<file path="config.mk">
export PLATFORM = ihp-sg13g2
export DESIGN_NAME = nec_frame_assembler
export DESIGN_NICKNAME = d
export VERILOG_FILES = /design/src/rtl/nec_frame_assembler.sv
export SDC_FILE = /design/constraint.sdc
export NUM_CORES = 1
export LEC_CHECK = 0
export ABC_CLOCK_PERIOD_IN_PS = 3100
export BUFFER_PORTS_ARGS = -buffer_cell sg13g2_buf_4
export CAP_MARGIN = 10
export CORE_ASPECT_RATIO = 0.75
export CORE_UTILIZATION = 48
export DETAILED_ROUTE_END_ITERATION = 6
export PLACE_DENSITY = 0.66
export RECOVER_POWER = 100
export SLEW_MARGIN = 40
export SYNTH_ARGS = -nofsm -noshare
export SYNTH_HDL_FRONTEND = slang
export SYNTH_SLANG_ARGS = --single-unit
</file>
<file path="constraint.sdc">
create_clock -name clk -period 3.1 [get_ports clk]
set_input_delay 0.155 -clock clk [delete_from_list [all_inputs] [get_ports clk]]
set_output_delay 0.155 -clock clk [all_outputs]
set_load 0.01 [all_outputs]
</file>
<file path="src/rtl/nec_frame_assembler.sv">
// ---------------------------------------------------------------------------
// nec_frame_assembler
//   Last stage of the IR receive path. It takes the data/shift/clear_n/send
//   strobes from the NEC decoder FSM and shifts the 32 frame bits in, LSB
//   first. On send it validates the frame: the bit count must be exact, the
//   command byte must match its inverse, and with STRICT_ADDR=1 the address
//   byte must also match its inverse. A good frame is handed to the consumer
//   through a valid/ready handshake.
//
//   Parameters
//     FRAME_BITS   bits per frame (shift register width, required count)
//     STRICT_ADDR  0: extended NEC, 16-bit address, no address check
//                  1: standard NEC, addr = {8'h00, byte0}, byte1 == ~byte0
//
//   Ports
//     clk      in   system clock, all logic on posedge
//     reset_n  in   asynchronous active-low reset
//     data     in   decoded bit value, qualified by shift
//     shift    in   1-cycle strobe: shift data in
//     clear_n  in   active-low: discard the partial frame
//     send     in   1-cycle strobe: frame complete, validate it
//     ready    in   consumer accepts addr/cmd when valid && ready
//     addr     out  frame address, held while valid
//     cmd      out  frame command, held while valid
//     valid    out  addr/cmd hold an unconsumed good frame
//     err      out  1-cycle pulse: frame rejected
//     overrun  out  1-cycle pulse: good frame dropped, slot still occupied
// ---------------------------------------------------------------------------
module nec_frame_assembler #(
  parameter int unsigned FRAME_BITS  = 32,
  parameter bit          STRICT_ADDR = 1'b0
) (
  input  logic        clk,
  input  logic        reset_n,
  input  logic        data,
  input  logic        shift,
  input  logic        clear_n,
  input  logic        send,
  input  logic        ready,
  output logic [15:0] addr,
  output logic [7:0]  cmd,
  output logic        valid,
  output logic        err,
  output logic        overrun
);

  typedef enum logic {COLLECT, CHECK} state_t;

  localparam logic [5:0] CNT_FULL = 6'(FRAME_BITS);
  localparam logic [5:0] CNT_MAX  = 6'h3F;

  state_t                state;
  logic [FRAME_BITS-1:0] sr;
  logic [5:0]            bit_cnt;
  logic                  good;

  always_comb begin
    good = (bit_cnt == CNT_FULL) && (sr[31:24] == ~sr[23:16]);
    if (STRICT_ADDR && (sr[15:8] != ~sr[7:0]))
      good = 1'b0;
  end

  always_ff @(posedge clk or negedge reset_n) begin
    if (!reset_n) begin
      state   <= COLLECT;
      sr      <= '0;
      bit_cnt <= '0;
      addr    <= '0;
      cmd     <= '0;
      valid   <= 1'b0;
      err     <= 1'b0;
      overrun <= 1'b0;
    end else begin
      err     <= 1'b0;
      overrun <= 1'b0;
      // Consumption first; a frame loaded by CHECK below overrides it.
      if (valid && ready)
        valid <= 1'b0;

      case (state)
        COLLECT: begin
          if (!clear_n) begin
            sr      <= '0;
            bit_cnt <= '0;
          end else if (shift) begin
            sr <= {data, sr[FRAME_BITS-1:1]};
            // Saturate so an over-long burst can never alias back to 32.
            if (bit_cnt != CNT_MAX)
              bit_cnt <= bit_cnt + 6'd1;
          end
          if (send)
            state <= CHECK;
        end

        CHECK: begin
          if (good) begin
            if (!valid || ready) begin
              addr  <= STRICT_ADDR ? {8'h00, sr[7:0]} : sr[15:0];
              cmd   <= sr[23:16];
              valid <= 1'b1;
            end else begin
              overrun <= 1'b1;
            end
          end else begin
            err <= 1'b1;
          end
          sr      <= '0;
          bit_cnt <= '0;
          state   <= COLLECT;
        end

        default: state <= COLLECT;
      endcase
    end
  end

endmodule

</file>
==> metrics.yaml, run 1 <==
arrival_ps: 2040
drv_slew: 0
first_pass_iters: 4
hpwl_mm: 5.74
nNetsFinal: 326
layout.cells.most_common_list: "66 x dfrbpq_1, 38 x buf_1, 36 x a21oi_1"
r2r.worst_path.cells: 6
timing.rr.end: "addr[15]$_DFFE_PN0P_"
reg2reg_slack_ps: 1270
crit_path_end: "addr[15]$_DFFE_PN0P_"
maxCapViolCount: 0
synthCells: 249
core_area_mm2: 0.0103
timing.critical_path.mode_cell: "buf_1"
cp.required_ps: 3310
drt-total-wl_mm: 7.85
n_antenna_cell: 0
nFillCells: 520
synth-main-ff-cell: "dfrbpq_1"
period_needed_ps: 1830
cts_resized: 0
crit_family: "simple AND/OR/NAND/NOR gates"
vdd_drop_max_mv: 4.78
cpMaxStageDelayCell: "nand4_1"
viasPerCell: 5.81
die_w_um: 155
rsz0062_at_grt: "false"
crit_path_start: "sr[17]$_DFFE_PN0P_"
drc: 0
worstHoldPathCells: 3
r2r-start: "sr[17]$_DFFE_PN0P_"
tritoncts: "built"
vias: 1924
start_kind: "register"
violations: "fanout limit"
grt_max_degree: 17
fin_cells: 331
tightest_slew_ps: 475
port-buffer-count: 33
final_hold_viol_count: 0
cp_num_cells: 6
fp.dieArea_mm2: 0.0193
cts_setup_buffers: 0
htreeDepth: 4
tns_ps: 0
fin_crit_sh_pct: 58.9
overflow: 0
power.density_mw_per_mm2: 301
gp_congestion: 0.487
clock_latency_ps: 330
yosysWarnings: 1
synth_area_mm2: 0.00515
cts_buffer_depth: 2
die-height_um: 125
layout_commonest_cell: "dfrbpq_1"
taps: 0
antenna_found_initial: 0
fanout_violations: 1
grt_pass1_wl_mm: 12.5
wire_per_inst_um: 23.7
crit_chain: "xnor2_1 -> nor4_1 -> nand4_1 -> buf_1 -> buf_1 -> mux2_1"
syn_nets: 256
clockRootBuffer: "buf_4"
io_pins: 34
detail-route-antenna-nets: 0
cp_max_fo: 8
hold_path.class: "in -> reg"
synth-seq-cells: 66
cts_buffers: 17
worstSetupPathType: "reg -> reg"
grt_pass1_vias: 2000
critPathMaxStageDelay_ps: 490
avgSynthCellArea_um2: 20.7
p_leak_nw: 298
start_util_pct: 49.8
first_iter_violations: 99
drive_above_1_share_pct: 6.34
max_freq_mhz: 547
clkSinkCount: 66
rows: 23
path_clk_slew_ps: 30
seq_area_frac_synth_pct: 62.8
setup_viol: 0
critical_path_buf_inv_count: 2
grt_usage_pct: 5.95
ys_types: 24
fin_skew_ps: 3.41
slew_headroom_pct: 81.1
crit_path_end_kind: "register"
dp.cells: 297
status: "finished with violations"
syn_to_final_growth_pct: 19.2
==> how the worst min path moves through the flow <==
stage / startpoint / to / slack [ps]
3_5_place_dp: sr[0]$_DFFE_PN0P_ / sr[0]$_DFFE_PN0P_ / 300
3_3_place_gp: sr[2]$_DFFE_PN0P_ / sr[1]$_DFFE_PN0P_ / 300
4_1_cts: ready / overrun$_DFF_PN0_ / 40
6_report: ready / overrun$_DFF_PN0_ / 50
2_1_floorplan: reset_n / addr[0]$_DFFE_PN0P_ / 250
5_1_grt: ready / overrun$_DFF_PN0_ / 30
==> layout make-up <==
type | count | area (um2) | area share (%)
Timing Repair Buffer | 65 | 673 | 11.0
Clock buffer | 17 | 392 | 6.38
Clock inverter | 14 | 76.2 | 1.24
Multi-Input combinational cell | 167 | 1750 | 28.6
Sequential cell | 66 | 3230 | 52.7
Inverter | 2 | 10.9 | 0.177
==> repair_timing <==
item / in CTS / in global routing
hold buffers: 3 / 0
endpoints found under the hold margin: 4 / 0
setup endpoints to repair: 0 / 0
==> cells by family (layout without fill, tap and decap cells) <==
group,after synthesis,in the layout,share of synthesized area (%)
simple gates,94,94,16.2
flops,66,66,62.8
compound gates,40,40,7.04
mux,24,24,8.45
buf+inv,16,98,2.96
xor+xnor,9,9,2.54
==> stage by stage <==
stage	util (%)	cell area, um2	worst slack, ps	hold slack [ps]	total power [mW]
after floorplan	-	5150	2020	245	1.19
after global placement	55.1	5700	1400	297	1.22
after detailed placement	55.1	5700	1340	299	1.22
after CTS	60.1	6220	1340	35.6	1.87
after global routing	59.3	6140	1110	25.7	1.91
final	59.3	6140	1270	51.6	1.85
==> synthesized netlist by cell type, drive strengths merged (2+ instances only) <==
cell type | instances | area [um2]
nand3 | 4 | 36.3
o21ai | 4 | 36.3
nor4 | 3 | 54.4
and2 | 3 | 27.2
a21oi | 36 | 327
xnor2 | 9 | 131
nor2 | 5 | 36.3
buf | 14 | 142
inv | 2 | 10.9
nand4 | 3 | 32.7
nand2b | 35 | 318
dfrbpq | 66 | 3230
nand2 | 34 | 247
mux2 | 24 | 435
==> state kept, by name, summed over array words and instances (netlist names) <==
signal,cells
cmd,8
bit_cnt,6
addr,16
sr,32
state,1
err,1
overrun,1
valid,1
==> where the power goes <==
part	internal, mW	switching (mW)
registers	1.16	0.00266
clock network	0.402	0.240
logic	0.0201	0.0285
==> routing by layer <==
| metal | routed length, um | global-route usage [%] | vias to the layer above |
|---|---|---|---|
| Metal5 | 0 | 0 | - |
| Metal4 | 61 | 0 | 0 |
| Metal3 | 3700 | 10.0 | 16 |
| Metal1 | - | - | 1048 |
| Metal2 | 4080 | 14.2 | 860 |
==> worst min-delay path, delay by kind of cell <==
| kind | cells | cell delay [ps] |
|---|---|---|
| buffers and inverters | 1 | 60 |
| AND/OR/NAND/NOR | 2 | 130 |
Note: power is estimated with default switching activity, not from simulation.
==> run 2: changes to the inputs <==
- ABC_CLOCK_PERIOD_IN_PS: 3100 -> 1700
- clock period: 3.1 -> 1.7 ns (I/O delays scaled with it)
==> metrics.yaml, run 2 (same netlist as run 1, synthesis figures left out) <==
status: "finished with violations"
violations: "fanout limit"
clockRootBuffer: "buf_4"
tns_ps: 0  # unchanged
p_leak_nw: 293  # -1.6%
vias: 1944  # +1.0%
grt_pass1_vias: 2084  # +4.2%
tightest_slew_ps: 303  # -172 ps
vdd_drop_max_mv: 5.61  # +17%
power_frac_clock_pct: 34.8  # about the same
largest_register_ffs: 32  # unchanged
period_needed_ps: 1380  # -448 ps
largest_register: "sr"
first_iter_violations: 88  # -11%
taps: 0  # unchanged
htreeDepth: 4  # unchanged
cts_buffers: 17  # unchanged
io_pins: 34  # unchanged
hpwl_mm: 5.69  # -0.85%
dp.cells: 300  # +1.0%
combPwrFrac_pct: 2.8  # +0.2 points
rsz0062_at_grt: "false"
crit_path_end_kind: "register"
detail-route-antenna-nets: 0  # unchanged
slew_headroom_pct: 87.9  # +6.9 points
path_clk_slew_ps: 30  # about the same
cp_max_fo: 6  # -2
grt_pass1_wl_mm: 13.0  # +3.6%
setup_viol: 0  # unchanged
cts_buffer_depth: 2  # unchanged
start_kind: "register"
p_sw_share_pct: 14.7  # +0.054 points
power_frac_seq_pct: 62.5  # about the same
internal_power_mw: 2.88  # +83%
viasPerCell: 5.79  # -0.46%
fin_skew_ps: 4.95  # +1.54 ps
power.switching_mw: 0.498  # +83%
cp.required_ps: 1910  # -1400 ps
drt-total-wl_mm: 7.97  # +1.5%
drive_above_1_share_pct: 7.14  # +0.80 points
n_antenna_cell: 0  # unchanged
final_hold_viol_count: 0  # unchanged
hold_path.class: "in -> reg"
fp.dieArea_mm2: 0.0193  # unchanged
die-height_um: 125  # unchanged
grt_usage_pct: 6.09  # +0.14 points
gp_congestion: 0.480  # -1.4%
maxCapViolCount: 0  # unchanged
wire_per_inst_um: 23.7  # about the same
fanout_violations: 1  # unchanged
nNetsFinal: 331  # +1.5%
clkSinkCount: 66  # unchanged
drv_slew: 0  # unchanged
core_area_mm2: 0.0103  # unchanged
layout_commonest_cell: "dfrbpq_1"
worstSetupPathType: "reg -> reg"
port-buffer-count: 33  # unchanged
syn_to_final_growth_pct: 21.2
power.density_mw_per_mm2: 541  # +80%
fin_cells: 336  # +1.5%
first_pass_iters: 4  # unchanged
nFillCells: 515  # -0.96%
clock_latency_ps: 330  # about the same
arrival_ps: 1590  # -450 ps
start_util_pct: 49.8  # unchanged
layout.cells.most_common_list: "66 x dfrbpq_1, 36 x a21oi_1, 36 x buf_1"
cts_setup_buffers: 0  # unchanged
rows: 23  # unchanged
largestRegisters: "sr (32), addr (16), cmd (8)"
grt_max_degree: 17  # unchanged
drc: 0  # unchanged
max_freq_mhz: 725  # +32%
fin_crit_sh_pct: 81.2  # +22 points
die_w_um: 155  # unchanged
antenna_found_initial: 0  # unchanged
overflow: 0  # unchanged
tritoncts: "built"
[run 2: final timing paths]
check                                            start                      to  slack [ps]  cells past startpoint
worst min-delay path                             shift  bit_cnt[5]$_DFFE_PN0P_          70                      4
min in group asynchronous                      reset_n       sr[7]$_DFFE_PN0P_         410                      2
max in group asynchronous                      reset_n      sr[21]$_DFFE_PN0P_         770                      4
worst max-delay path            bit_cnt[1]$_DFFE_PN0P_      cmd[1]$_DFFE_PN0P_         320                      5
worst min register to register      sr[12]$_DFFE_PN0P_      sr[11]$_DFFE_PN0P_         310                      2
worst max register to register  bit_cnt[1]$_DFFE_PN0P_      cmd[1]$_DFFE_PN0P_         320                      5
[run 2: layer usage]
| layer | global-route usage (%) | wire length, um |
|---|---|---|
| Metal2 | 15.1 | 4160 |
| Metal3 | 9.86 | 3660 |
| Metal4 | 0 | 154 |
| Metal5 | 0 | 0 |
[run 2: critical path, cell delays in order, from the launching register on]
cell      delay [ps]
dfrbpq_1         220
or4_1            250
nor4_2           100
nand4_1          300
buf_1            230
mux2_1           170
[run 2: repair_timing]
item	4_1_cts	5_1_grt
hold buffers	5	0
gates resized for setup	0	0
endpoints found under the hold margin	7	0
[run 2: power groups by stage]
stage / Combinational, mW / Sequential [mW] / Clock, mW
2_1_floorplan: 0.0410 / 2.13 / 0
3_3_place_gp: 0.0878 / 2.13 / 0
3_5_place_dp: 0.0887 / 2.13 / 0
4_1_cts: 0.0964 / 2.11 / 1.20
5_1_grt: 0.103 / 2.11 / 1.28
6_report: 0.0930 / 2.11 / 1.17
[run 2: cell type report]
cell class | count | area, um2 | area share [%]
Sequential cell | 66 | 3230 | 51.8
Multi-Input combinational cell | 167 | 1770 | 28.3
Inverter | 2 | 10.9 | 0.174
Timing Repair Buffer | 70 | 764 | 12.2
Clock inverter | 14 | 76.2 | 1.22
Clock buffer | 17 | 392 | 6.28
[run 2: per-stage QoR]
step                      cell area, um2  power (mW)  setup WS, ps  hold slack [ps]  util (%)
after floorplan                     5150        2.17           621              175         -
after global placement              5720        2.22           373              240      55.3
after detailed placement            5720        2.22           299              241      55.3
after CTS                           6270        3.40           284             52.0      60.6
after global routing                6240        3.49           188             45.2      60.3
final                               6240        3.38           320             67.0      60.3
==> run 3: changes to the inputs <==
- ABC_AREA: not set -> 1
- ABC_CLOCK_PERIOD_IN_PS: 1700 -> 1400
- clock period: 1.7 -> 1.4 ns (I/O delays scaled with it)
==> metrics.yaml, run 3 <==
status: "finished with violations"
violations: "fanout limit"
r2r-start: "sr[18]$_DFFE_PN0P_"
hpwl_mm: 6.39  # +12%
r2r.worst_path.cells: 11  # +6
synth.most_common_cell: "dfrbpq_1"
die_w_um: 156  # +1.2%
power.switching_mw: 0.678  # +36%
fp.dieArea_mm2: 0.0197  # +2.3%
synth_area_mm2: 0.00531  # +3.1%
cp.required_ps: 1620  # -290 ps
seq_area_frac_synth_pct: 60.9  # -1.9 points
slew_headroom_pct: 90.8  # +2.9 points
arrival_ps: 1480  # -110 ps
overflow: 0  # unchanged
viasPerCell: 5.50  # -5.0%
layout.cells.most_common_list: "66 x dfrbpq_1, 64 x nand2_1, 51 x buf_1"
syn_to_final_growth_pct: 21.1  # about the same
die-height_um: 126  # +1.1%
cts_buffers: 17  # unchanged
reg2reg_slack_ps: 140  # -180 ps
yosysWarnings: 1  # unchanged
largest_register_ffs: 32  # unchanged
metal2_usage_pct: 15.2  # +0.098 points
power_frac_seq_pct: 62.2  # -0.3 points
fin_cells: 413  # +23%
fin_crit_sh_pct: 90.1  # +8.9 points
place_area_mm2: 0.00593  # +3.6%
port-buffer-count: 33  # unchanged
grt_busiest_layer: "Metal2"
hold_path.class: "in -> reg"
max_freq_mhz: 793  # +9.4%
cts_buffer_depth: 2  # unchanged
hold_ws_ps: 36.9  # -30.1 ps
tns_ps: 0  # unchanged
core_area_mm2: 0.0105  # +1.6%
yosys.area.top_type: "dfrbpq_1"
first_iter_violations: 122  # +39%
clock_latency_ps: 340  # about the same
nFillCells: 560  # +8.7%
synth_top_area_share_pct: 60.9  # -1.9 points
crit_path_start: "sr[18]$_DFFE_PN0P_"
worstHoldPathCells: 3  # -1
drive_above_1_share_pct: 9.44  # +2.3 points
antenna_found_initial: 0  # unchanged
nNetsFinal: 408  # +23%
clkSinkCount: 66  # unchanged
tightest_slew_ps: 232  # -71.5 ps
largestRegisters: "sr (32), addr (16), cmd (8)"
taps: 0  # unchanged
crit_path_end_kind: "register"
wire_per_inst_um: 20.7  # -13%
vias: 2270  # +17%
drv_slew: 0  # unchanged
drt-total-wl_mm: 8.57  # +7.5%
fin_ws_ps: 139  # -181 ps
cts_resized: 0  # unchanged
timing.rr.end: "addr[0]$_DFFE_PN0P_"
holdCritStartpoint: "ready"
syn_nets: 323  # +26%
htreeDepth: 4  # unchanged
p_sw_share_pct: 16.0  # +1.3 points
metal3_usage_pct: 11.0  # +1.1 points
synth_commonest_cells: "66 x dfrbpq_1, 64 x nand2_1, 36 x a21oi_1"
cp_max_fo: 8  # +2
final_hold_viol_count: 0  # unchanged
grt_max_degree: 17  # unchanged
fanout_violations: 1  # unchanged
tritoncts: "built"
synth-seq-cells: 66  # unchanged
place_ws_ps: 126  # -173 ps
path_clk_slew_ps: 30  # about the same
final_area_mm2: 0.00643  # +3.0%
largest_register: "sr"
start_util_pct: 50.5  # +0.71 points
synthCells: 316  # +27%
synth-main-ff-cell: "dfrbpq_1"
whs_endpoint: "overrun$_DFF_PN0_"
period_needed_ps: 1260  # -119 ps
io_pins: 34  # unchanged
grt_use_metal4_pct: 0  # unchanged
vdd_drop_max_mv: 8.44  # +50%
internal_power_mw: 3.56  # +23%
start_kind: "register"
regArea_mm2: 0.00323  # unchanged
ys_top_cells_by_area: "dfrbpq_1 61%, nand2_1 8.7%, a21oi_1 6.2%, o21ai_1 5.8%, nand3_1 4.6%"
maxCapViolCount: 0  # unchanged
power_frac_clock_pct: 34.2  # -0.6 points
avgSynthCellArea_um2: 16.8  # -19%
p_leak_nw: 287  # -2.0%
drc: 0  # unchanged
fin_skew_ps: 7.15  # +2.20 ps
grt_usage_pct: 6.43  # +0.34 points
gp_congestion: 0.452  # -5.7%
first_pass_iters: 4  # unchanged
rows: 23  # unchanged
worstSetupPathType: "reg -> reg"
power.density_mw_per_mm2: 659  # +22%
setup_viol: 0  # unchanged
dp.cells: 375  # +25%
clockRootBuffer: "buf_4"
grt_pass1_vias: 2396  # +15%
multi_input_area_mm2: 0.00166  # -6.2%
grt_pass1_wl_mm: 14.2  # +9.3%
n_antenna_cell: 0  # unchanged
ys_types: 20  # -17%
combPwrFrac_pct: 3.6  # +0.8 points
layout_commonest_cell: "dfrbpq_1"
detail-route-antenna-nets: 0  # unchanged
## run 3: cell types whose count changed after synthesis, sizes merged, moves of 4 or more
| cell | previous run | this run |
|---|---|---|
| o21ai | 4 | 34 |
| nand2 | 34 | 69 |
| nand2b | 35 | 3 |
| buf | 14 | 18 |
| inv | 2 | 39 |
| mux2 | 24 | 0 |
| nor2 | 5 | 15 |
| nand3 | 4 | 27 |
| xnor2 | 9 | 4 |
## run 3: kinds of logic (layout without fill, tap and decap cells)
kind of cell    count (synthesis)  count (layout)  synth area share [%]
simple gates                  119             119                  18.1
flops                          66              66                  60.9
xor+xnor                        4               4                  1.09
compound gates                 70              70                  12.0
buf+inv                        57             154                  7.89
## run 3: layout make-up
cell class / count / area share [%]
Clock buffer: 17 / 6.10
Multi-Input combinational cell: 193 / 25.8
Inverter: 39 / 3.56
Timing Repair Buffer: 84 / 13.1
Sequential cell: 66 / 50.3
Clock inverter: 14 / 1.19
## run 3: repair_timing
| item | 4_1_cts | 5_1_grt |
|---|---|---|
| endpoints found under the setup margin | 0 | 9 |
| setup buffers | 0 | 2 |
| hold buffers | 5 | 0 |
| endpoints found under the hold margin | 8 | 0 |
## run 3: power by group through the flow
| stage | clock, mW | sequential, mW | combinational [mW] |
|---|---|---|---|
| global placement | 0 | 2.66 | 0.144 |
| global route | 1.56 | 2.64 | 0.172 |
| finish | 1.45 | 2.63 | 0.152 |
| floorplan | 0 | 2.65 | 0.0770 |
| CTS | 1.47 | 2.64 | 0.157 |
| detailed placement | 0 | 2.66 | 0.147 |
## run 3: stage by stage
stage / total power [mW] / utilization [%]
finish: 4.23 / 61.1
global route: 4.37 / 61.1
CTS: 4.26 / 61.6
detailed placement: 2.81 / 56.4
global placement: 2.80 / 56.4
floorplan: 2.73 / -
## run 3: how the worst max path moves through the flow
stage                      endpoint  cells after the start
2_1_floorplan    cmd[6]$_DFFE_PN0P_                      9
3_3_place_gp    addr[1]$_DFFE_PN0P_                     10
3_5_place_dp    addr[0]$_DFFE_PN0P_                     10
4_1_cts         addr[0]$_DFFE_PN0P_                     10
5_1_grt        addr[12]$_DFFE_PN0P_                     11
6_report        addr[0]$_DFFE_PN0P_                     11
## run 3: worst max-delay path: stages (launching register included)
cell and delay [ps]:
dfrbpq_1 250, inv_2 60, nand2_2 40, nand2_2 40, nor2_2 50, nand3_1 110, nor2_1 110, nand3_1 130
buf_2 120, buf_1 140, nand2_1 60, nand2_1 50
## run 3: routing by layer
layer   routed length, um  vias to the layer above  share of wire, %
Metal4                 86                        4               1.0
Metal3               4050                       29                47
Metal1                  -                     1248                 -
Metal2               4420                      989                52
Metal5                  8                        -             0.093
